[config.mk]
export PLATFORM = asap7
export DESIGN_NAME = bcd_counter_ctrl
export DESIGN_NICKNAME = d
export VERILOG_FILES = /design/src/rtl/bcd_counter_ctrl.sv
export SDC_FILE = /design/constraint.sdc
export NUM_CORES = 1
export LEC_CHECK = 0
export ABC_AREA = 0
export BUFFER_PORTS_ARGS = -buffer_cell BUFx2_ASAP7_75t_R
export CORE_MARGIN = 2
export CORE_UTILIZATION = 55
export CORNER = BC
export CTS_CLUSTER_SIZE = 16
export DETAILED_ROUTE_END_ITERATION = 6
export PLACE_DENSITY = 0.9
export REMOVE_ABC_BUFFERS = 1
export SYNTH_ARGS = -nofsm -noshare
export SYNTH_HDL_FRONTEND = slang
export SYNTH_SLANG_ARGS = --single-unit
[constraint.sdc]
# times in ps, capacitances in fF
create_clock -name CLK -period 240 [get_ports CLK]
set_clock_uncertainty 15 [all_clocks]
set_input_delay 24 -clock CLK [delete_from_list [all_inputs] [get_ports CLK]]
set_output_delay 24 -clock CLK [all_outputs]
set_load 0.5 [all_outputs]
[src/rtl/bcd_counter_ctrl.sv]
// bcd_counter_ctrl: run-control FSM, prescaler and cascaded BCD count register; `BCD_CTRL_SATURATE_EN selects hold-at-all-9s
module bcd_counter_ctrl #(
  parameter int NUM_DIGITS = 4,
  parameter int PRESCALE   = 10,
  parameter int PRESCALE_W = 4
) (
  input  logic                    CLK,
  input  logic                    reset,
  input  logic                    start,
  input  logic                    stop,
  input  logic                    clear,
  input  logic                    load,
  input  logic [4*NUM_DIGITS-1:0] load_val,
  output logic [4*NUM_DIGITS-1:0] count,
  output logic [1:0]              state,
  output logic                    running,
  output logic                    tc,
  output logic                    load_err
);
  localparam logic [1:0] IDLE  = 2'b00;
  localparam logic [1:0] RUN   = 2'b01;
  localparam logic [1:0] PAUSE = 2'b10;
  localparam logic [1:0] DONE  = 2'b11;
  localparam int W = 4*NUM_DIGITS;
  logic [PRESCALE_W-1:0] pre;
  logic [W-1:0] inc, lv, wrap;
  logic all9, bad, tick, done_hit;
  logic [1:0] nxt;
  assign running = state == RUN;
  assign tick = running && pre == PRESCALE_W'(PRESCALE - 1);
  // carry ripples through every digit in one evaluation
  always_comb begin : incr
    logic c;
    c = 1'b1;
    all9 = 1'b1;
    inc = count;
    for (int i = 0; i < NUM_DIGITS; i++) begin
      inc[4*i +: 4] = c ? (count[4*i +: 4] == 4'd9 ? 4'd0 : count[4*i +: 4] + 4'd1) : count[4*i +: 4];
      c = c && count[4*i +: 4] == 4'd9;
      all9 = all9 && count[4*i +: 4] == 4'd9;
    end
  end
  always_comb begin
    bad = 1'b0;
    lv = load_val;
    for (int i = 0; i < NUM_DIGITS; i++) begin
      lv[4*i +: 4] = load_val[4*i +: 4] > 4'd9 ? 4'd0 : load_val[4*i +: 4];
      bad = bad || load_val[4*i +: 4] > 4'd9;
    end
  end
`ifdef BCD_CTRL_SATURATE_EN
  assign wrap = count;
  assign done_hit = tick && all9;
`else
  assign wrap = '0;
  assign done_hit = 1'b0;
`endif
  always_comb
    nxt = (state == RUN)   ? (done_hit ? DONE : stop ? PAUSE : RUN) :
          (state == IDLE)  ? (start ? RUN : IDLE) :
          (state == PAUSE) ? (start && !stop ? RUN : PAUSE) : DONE;
  always_ff @(posedge CLK) begin
    if (reset) begin
      count <= '0;
      pre <= '0;
      state <= IDLE;
      tc <= 1'b0;
      load_err <= 1'b0;
    end else begin
      tc <= 1'b0;
      load_err <= 1'b0;
      if (clear) begin
        count <= '0;
        pre <= '0;
        state <= IDLE;
      end else if (load && (state == IDLE || state == PAUSE)) begin
        count <= lv;
        pre <= '0;
        load_err <= bad;
      end else begin
        if (tick) begin
          count <= all9 ? wrap : inc;
          tc <= all9;
        end
        if (running) pre <= tick ? '0 : pre + 1'b1;
        state <= nxt;
      end
    end
  end
endmodule
==> results by group, run 1 <==
Placement
  – DP HPWL: 450.7 µm
  – GP Congestion: between 0.5 and 0.6
  – Worst Setup Slack post-DPL: between 20 and 25 ps
  – Port-buffer cells: 42

Drt
  – Final WL: roughly 560 µm
  – DR vias/cell: roughly 7
  – Drt pass-1 iters: 3
  – Avg WL per Cell: ~1.8 µm
  – DRC viols: 0
  – Vias: 2186
  – Initial drt markers: 70
  – Antenna-violating nets left: 0

Final layout
  – Area delta synth->final: 19.74%
  – Commonest non-fill, non-tap cell in the layout: BUFx2
  – Most frequent cells in the layout: BUFx2 (51), INVx1 (31), DFFHQNx1 (24)
  – Area of the multi-input gates: about 16 µm²
  – Layout Nets: 286
  – Share of cells above drive strength 1: 45.63%
  – ANT cells: 0
  – Storage cell area: 6.998 µm²
  – Filler Cells Inserted: 225

Min path
  – HP Class: in -> reg
  – Hold_sp: clear
  – Worst hold path depth: 3

STA
  – Period minus WS final: between 200 and 250 ps
  – Max-slew violations: 0
  – Slew headroom: 76.12%
  – Fmax: 4481 MHz
  – Unrepaired setup endpoints after global routing: no
  – Setup_tns: 0 ps
  – Finish-stage setup viols: 0
  – Slew @ Worst Pin: 76.43 ps
  – Period utilization: 92.97%
  – Final worst setup slack: 16.86 ps
  – Count of final hold-check violations: 0

Worst setup path
  – Cell Chain, Critical Path: INVx5 -> OR4x2 -> OR4x1 -> NAND2x1 -> OA211x2
  – Worst setup path start: state[1]$_SDFFE_PP0N_
  – Crit path launch type: register
  – R2R cell count: 5
  – Crit end category: register
  – Worst EP arrival: 237 ps
  – Max FO, Critical Path: 9
  – Worst path max stage delay: 52 ps
  – Crit path required time: around 250 ps
  – Critical path's top delay family: simple AND/OR/NAND/NOR gates
  – Number of cells on the critical path: 5
  – Worst Path Buf+Inv: 1
  – Crit Path Class: reg -> reg
  – Critical R2R Launch: state[1]$_SDFFE_PP0N_
  – Slowest CP cell: DFFHQNx1

Synth
  – Post-Syn Instances: 215
  – Synth Cell Area: 25.18 µm²
  – Yosys warning count: 1
  – Seq/Total Area, Yosys: 27.79%
  – Synth Register Bits: 24
  – Distinct cells, synth: 35
  – Avg Synthesized Cell Area: 0.1171 µm²

GRT
  – M3 Track Usage GR: 12.09%
  – Largest net degree at the start of global routing: 33
  – GR Layer Usage M4: under 10%
  – Total grt overflow: 0
  – Total track usage: 5.864%
  – Vias in the first global route: roughly 1.9k
  – Most congested layer reported by global routing: M2
  – GRT M2 Usage: 12.49%
  – First-pass GRT wire length: 890 µm

Clock tree
  – Skew-Pair Late Insertion Delay: about 37 ps
  – CTS Sinks: 24
  – Total CTS buffers: 3
  – Max clock buf depth: 2
  – H-tree levels: 1
  – CTS tree: done
  – Post-CTS setup buffers: 0
  – CTS root buf: BUFx2
  – Clock transition at the registers of the reported paths: 31 ps

Floorplan
  – I/O pin count: between 40 and 50
  – Cell Rows: 24
  – Die height: 10.77 µm
  – Starting Density: between 50% and 60%
  – DIE WIDTH: 10.77 µm
  – Die ar.: approximately 120 µm²
  – Core ar.: 43.39 µm²

Run status
  – Status: finished, final reports clean

Flow run
  – Max-Cap Viols: 0

Power and ir drop
  – Leakage power: 18.91 nW
  – Peak supply drop: 2561 µV
  – Pwr per Cell Area: slightly below 10000 nW/µm²
-- state kept, by name (all words and copies together) (netlist names) --
signal    flops
pre           4
count        16
load_err      1
state         2
tc            1
-- per-layer routing --
layer  vias up  routed length [µm]
M1         866                   -
M3         138                 272
M7           -                   0
M2        1153                 199
M4          29                  60
M6           0                   0
M5           0                  29
-- kinds of logic (layout without fill, tap and decap cells) --
| kind of cell | after synthesis | after routing | synth area share (%) |
|---|---|---|---|
| AND/OR/NAND/NOR | 81 | 81 | 30.23 |
| AO/OA/AOI/OAI | 65 | 65 | 31.15 |
| buffers and inverters | 42 | 90 | 8.917 |
| XOR/XNOR | 3 | 3 | 1.911 |
| flip-flops | 24 | 24 | 27.79 |
-- area by class of cell --
cell class / count / area share (%)
well taps: 48 / 4.642
inverters: 34 / 5.222
flip-flops and latches: 24 / 23.21
clock buffers: 4 / 1.112
repair buffers: 52 / 12.96
multi-input cells: 149 / 52.85
-- worst register-to-register path: stages (launching register included) --
cell and delay (ps):
DFFHQNx1 52, INVx5 9, OR4x2 39, OR4x1 47, NAND2x1 28, OA211x2 25
-- where the power goes --
part | switching (mW) | internal, mW | leakage, nW
combinational | 0.0326 | 0.0336 | 14.7
clock | 0.0464 | 0.0271 | 0.217
sequential | 0.00391 | 0.154 | 3.94
-- per-stage QoR --
stage,util [%],hold slack (ps),power [mW],area (µm²),instances
finish,69.49,0.1693,0.2979,30.15,311
global route,69.49,0.4169,0.3053,30.15,311
CTS,69.49,0.3031,0.2983,30.15,311
detailed placement,67.71,32.82,0.2282,29.38,301
global placement,67.71,32.64,0.2275,29.38,301
floorplan,-,19.71,0.2080,24.51,207
-- final timing paths --
| kind | endpoint | slack [ps] |
|---|---|---|
| min | count[10]$_SDFFE_PP0P_ | 0.2 |
| min reg2reg | count[2]$_SDFFE_PP0P_ | 36 |
| max | count[9]$_SDFFE_PP0P_ | 17 |
| max reg2reg | count[9]$_SDFFE_PP0P_ | 17 |
-- synthesized netlist by cell type (all sizes together) --
library cell | count | share of area (%)
AND2 | 14 | 4.9
AND3 | 13 | 4.5
AND4 | 7 | 2.9
AND5 | 2 | 0.93
AO21 | 15 | 5.2
AO221 | 2 | 1.2
AO31 | 3 | 2.8
AO32 | 1 | 0.46
AO33 | 1 | 0.58
AOI21 | 5 | 2.3
AOI211 | 3 | 2.1
AOI221 | 2 | 1.6
BUF | 8 | 2.7
DFFHQN | 24 | 28
INV | 34 | 6.3
NAND2 | 7 | 2.4
NOR2 | 10 | 3.5
NOR3 | 1 | 0.64
OA21 | 13 | 5.3
OA211 | 16 | 7.4
OA31 | 1 | 0.87
OAI21 | 3 | 1.4
OR2 | 4 | 1.4
OR3 | 13 | 4.9
OR4 | 10 | 4.2
XNOR2 | 2 | 1.3
XOR2 | 1 | 0.64
-- timing repair --
| action | CTS | global route |
|---|---|---|
| hold buffers | 6 | 0 |
| endpoints found under the hold margin | 6 | 0 |
| resized for setup | 0 | 0 |
Note: power is estimated with default switching activity, not from simulation.
==> run 2, diff against run 1 <==
CORE_ASPECT_RATIO = 1.4   (was not set)
CORE_UTILIZATION = 43   (was 55)
PLACE_DENSITY = 0.76   (was 0.9)
==> run 2 against run 1 <==
Net effect: highest routed layer unchanged; critical endpoint unchanged; critical path depth unchanged; largest cell class unchanged; die area up 18%; register-to-register slack better by 3 ps; non-clock buffer count up 4; global-route usage down 0.71 points.
==> results by group, run 2 (same netlist as run 1, synthesis figures left out) <==
STA
  – Count of final hold-check violations: 0
  – Unrepaired setup endpoints after global routing: no
  – Slew @ Worst Pin: roughly 74 ps
  – Max-slew violations: 0
  – Period minus WS final: 220.0 ps
  – Finish-stage setup viols: 0
  – Setup_tns: 0 ps
  – Fmax: 4546 MHz
  – Period utilization: 91.67%
  – Slew headroom: 76.80%

Power and ir drop
  – Design Power: 0.3008 mW
  – Leakage power: about 19 nW
  – Peak supply drop: 3100 µV
  – Pwr per Cell Area: 9739 nW/µm²

Floorplan
  – DIE WIDTH: roughly 10 µm
  – Die height: roughly 13 µm
  – Cell Rows: 32
  – I/O pin count: 43
  – Die ar.: 136.6 µm²
  – Core ar.: 55.05 µm²
  – Starting Density: 45.74%

Clock tree
  – H-tree levels: 1
  – Clock transition at the registers of the reported paths: roughly 31 ps
  – CTS root buf: BUFx2
  – # resized after CTS: 0
  – CTS Sinks: 24
  – Skew-Pair Late Insertion Delay: 37 ps
  – Total CTS buffers: 3
  – Max clock buf depth: 2
  – CTS tree: done

Worst setup path
  – Worst Path Buf+Inv: 1
  – Crit end category: register
  – Cell Chain, Critical Path: INVx5 -> OR4x2 -> OR4x1 -> NAND2x1 -> OA211x2
  – Crit path required time: 254 ps
  – Worst EP arrival: around 230 ps
  – Max FO, Critical Path: 9
  – Crit path launch type: register
  – Worst R2R Setup Slack: 20 ps
  – Worst path max stage delay: 52 ps
  – Slowest CP cell: DFFHQNx1
  – Crit Path Class: reg -> reg
  – Critical path's top delay family: simple AND/OR/NAND/NOR gates

Placement
  – Port-buffer cells: 42
  – Cell Area, Placed: roughly 30 µm²
  – DP HPWL: 467.9 µm
  – GP Congestion: 0.5470

Min path
  – HP Class: in -> reg

Final layout
  – Largest reg by FF count: count
  – Most frequent cells in the layout: BUFx2 (53), INVx1 (31), DFFHQNx1 (24)
  – Finished layout cell area: 30.88 µm²
  – Commonest non-fill, non-tap cell in the layout: BUFx2
  – Filler Cells Inserted: 320
  – Layout Nets: 290
  – Max FFs per register: 16
  – ANT cells: 0
  – Share of cells above drive strength 1: between 40% and 50%
  – Final core occ: 56.09%
  – Area delta synth->final: 22.64%
  – Largest regs: count: 16 flops, pre: 4 flops, state: 2 flops

Drt
  – Avg WL per Cell: 1.764 µm
  – M4 WL: between 40 and 50 µm
  – DR vias/cell: 6.414
  – Antenna-violating nets left: 0
  – Final WL: 584 µm
  – Initial drt markers: 61
  – Drt pass-1 iters: 3
  – DRC viols: 0
  – Routed length on M3: ~290 µm
  – Vias: about 2.1k
  – M2 WL: roughly 220 µm

Run status
  – Status: finished, final reports clean

GRT
  – Vias in the first global route: around 2k
  – First-pass GRT wire length: 937 µm
  – Largest net degree at the start of global routing: 17
  – Total grt overflow: 0
  – Total track usage: about 5.2%

Flow run
  – Max-Cap Viols: 0
run 2: where the power goes:
part           internal, mW  switching (mW)
sequential            0.154         0.00385
combinational        0.0343          0.0330
clock                0.0272          0.0483
total                 0.216          0.0851
run 2: per-layer routing:
metal / GRT usage, % / part of all wire (%)
M7: 0 / 0
M6: 0 / 0
M5: 1.493 / 4.1
M3: 11.39 / 50
M2: 10.08 / 37
M4: 1.876 / 7.9
run 2: area by class of cell:
class                      count  area, µm²  area share, %
inverter                      34      1.575          5.099
sequential                    24      6.998          22.66
clock buffer                   4     0.3353          1.086
timing repair buffer          56      4.170          13.50
multi-input combinational    149      15.94          51.61
tap                           64      1.866          6.043
run 2: what timing repair did:
action | CTS | global route
hold endpoints to repair | 6 | 0
setup buffers | 0 | 0
hold buffers | 8 | 0
run 2: worst paths after layout:
kind                                             from                endpoint  depth (start not counted)
worst max-delay path            state[1]$_SDFFE_PP0N_   count[9]$_SDFFE_PP0P_                          5
worst min-delay path                     load_val[14]  count[14]$_SDFFE_PP0P_                          4
worst max register to register  state[1]$_SDFFE_PP0N_   count[9]$_SDFFE_PP0P_                          5
worst min register to register  count[2]$_SDFFE_PP0P_   count[2]$_SDFFE_PP0P_                          2
run 2: tightest hold or removal path: cells and delay by family:
| family | cells | cell delay (ps) |
|---|---|---|
| AOI/OAI and AO/OA | 2 | 18 |
| and+or+nand+nor | 1 | 12 |
| buffers and inverters | 1 | 11 |
run 2: through the flow:
stage | instances | setup WS, ps | hold WS, ps
3_5_place_dp | 319 | 20.69 | 33.13
5_1_grt | 331 | 13.78 | 2.004
4_1_cts | 331 | 20.64 | 0.3494
6_report | 331 | 20.00 | 0.1618
2_1_floorplan | 207 | 5.494 | 19.71
3_3_place_gp | 319 | 23.46 | 33.11
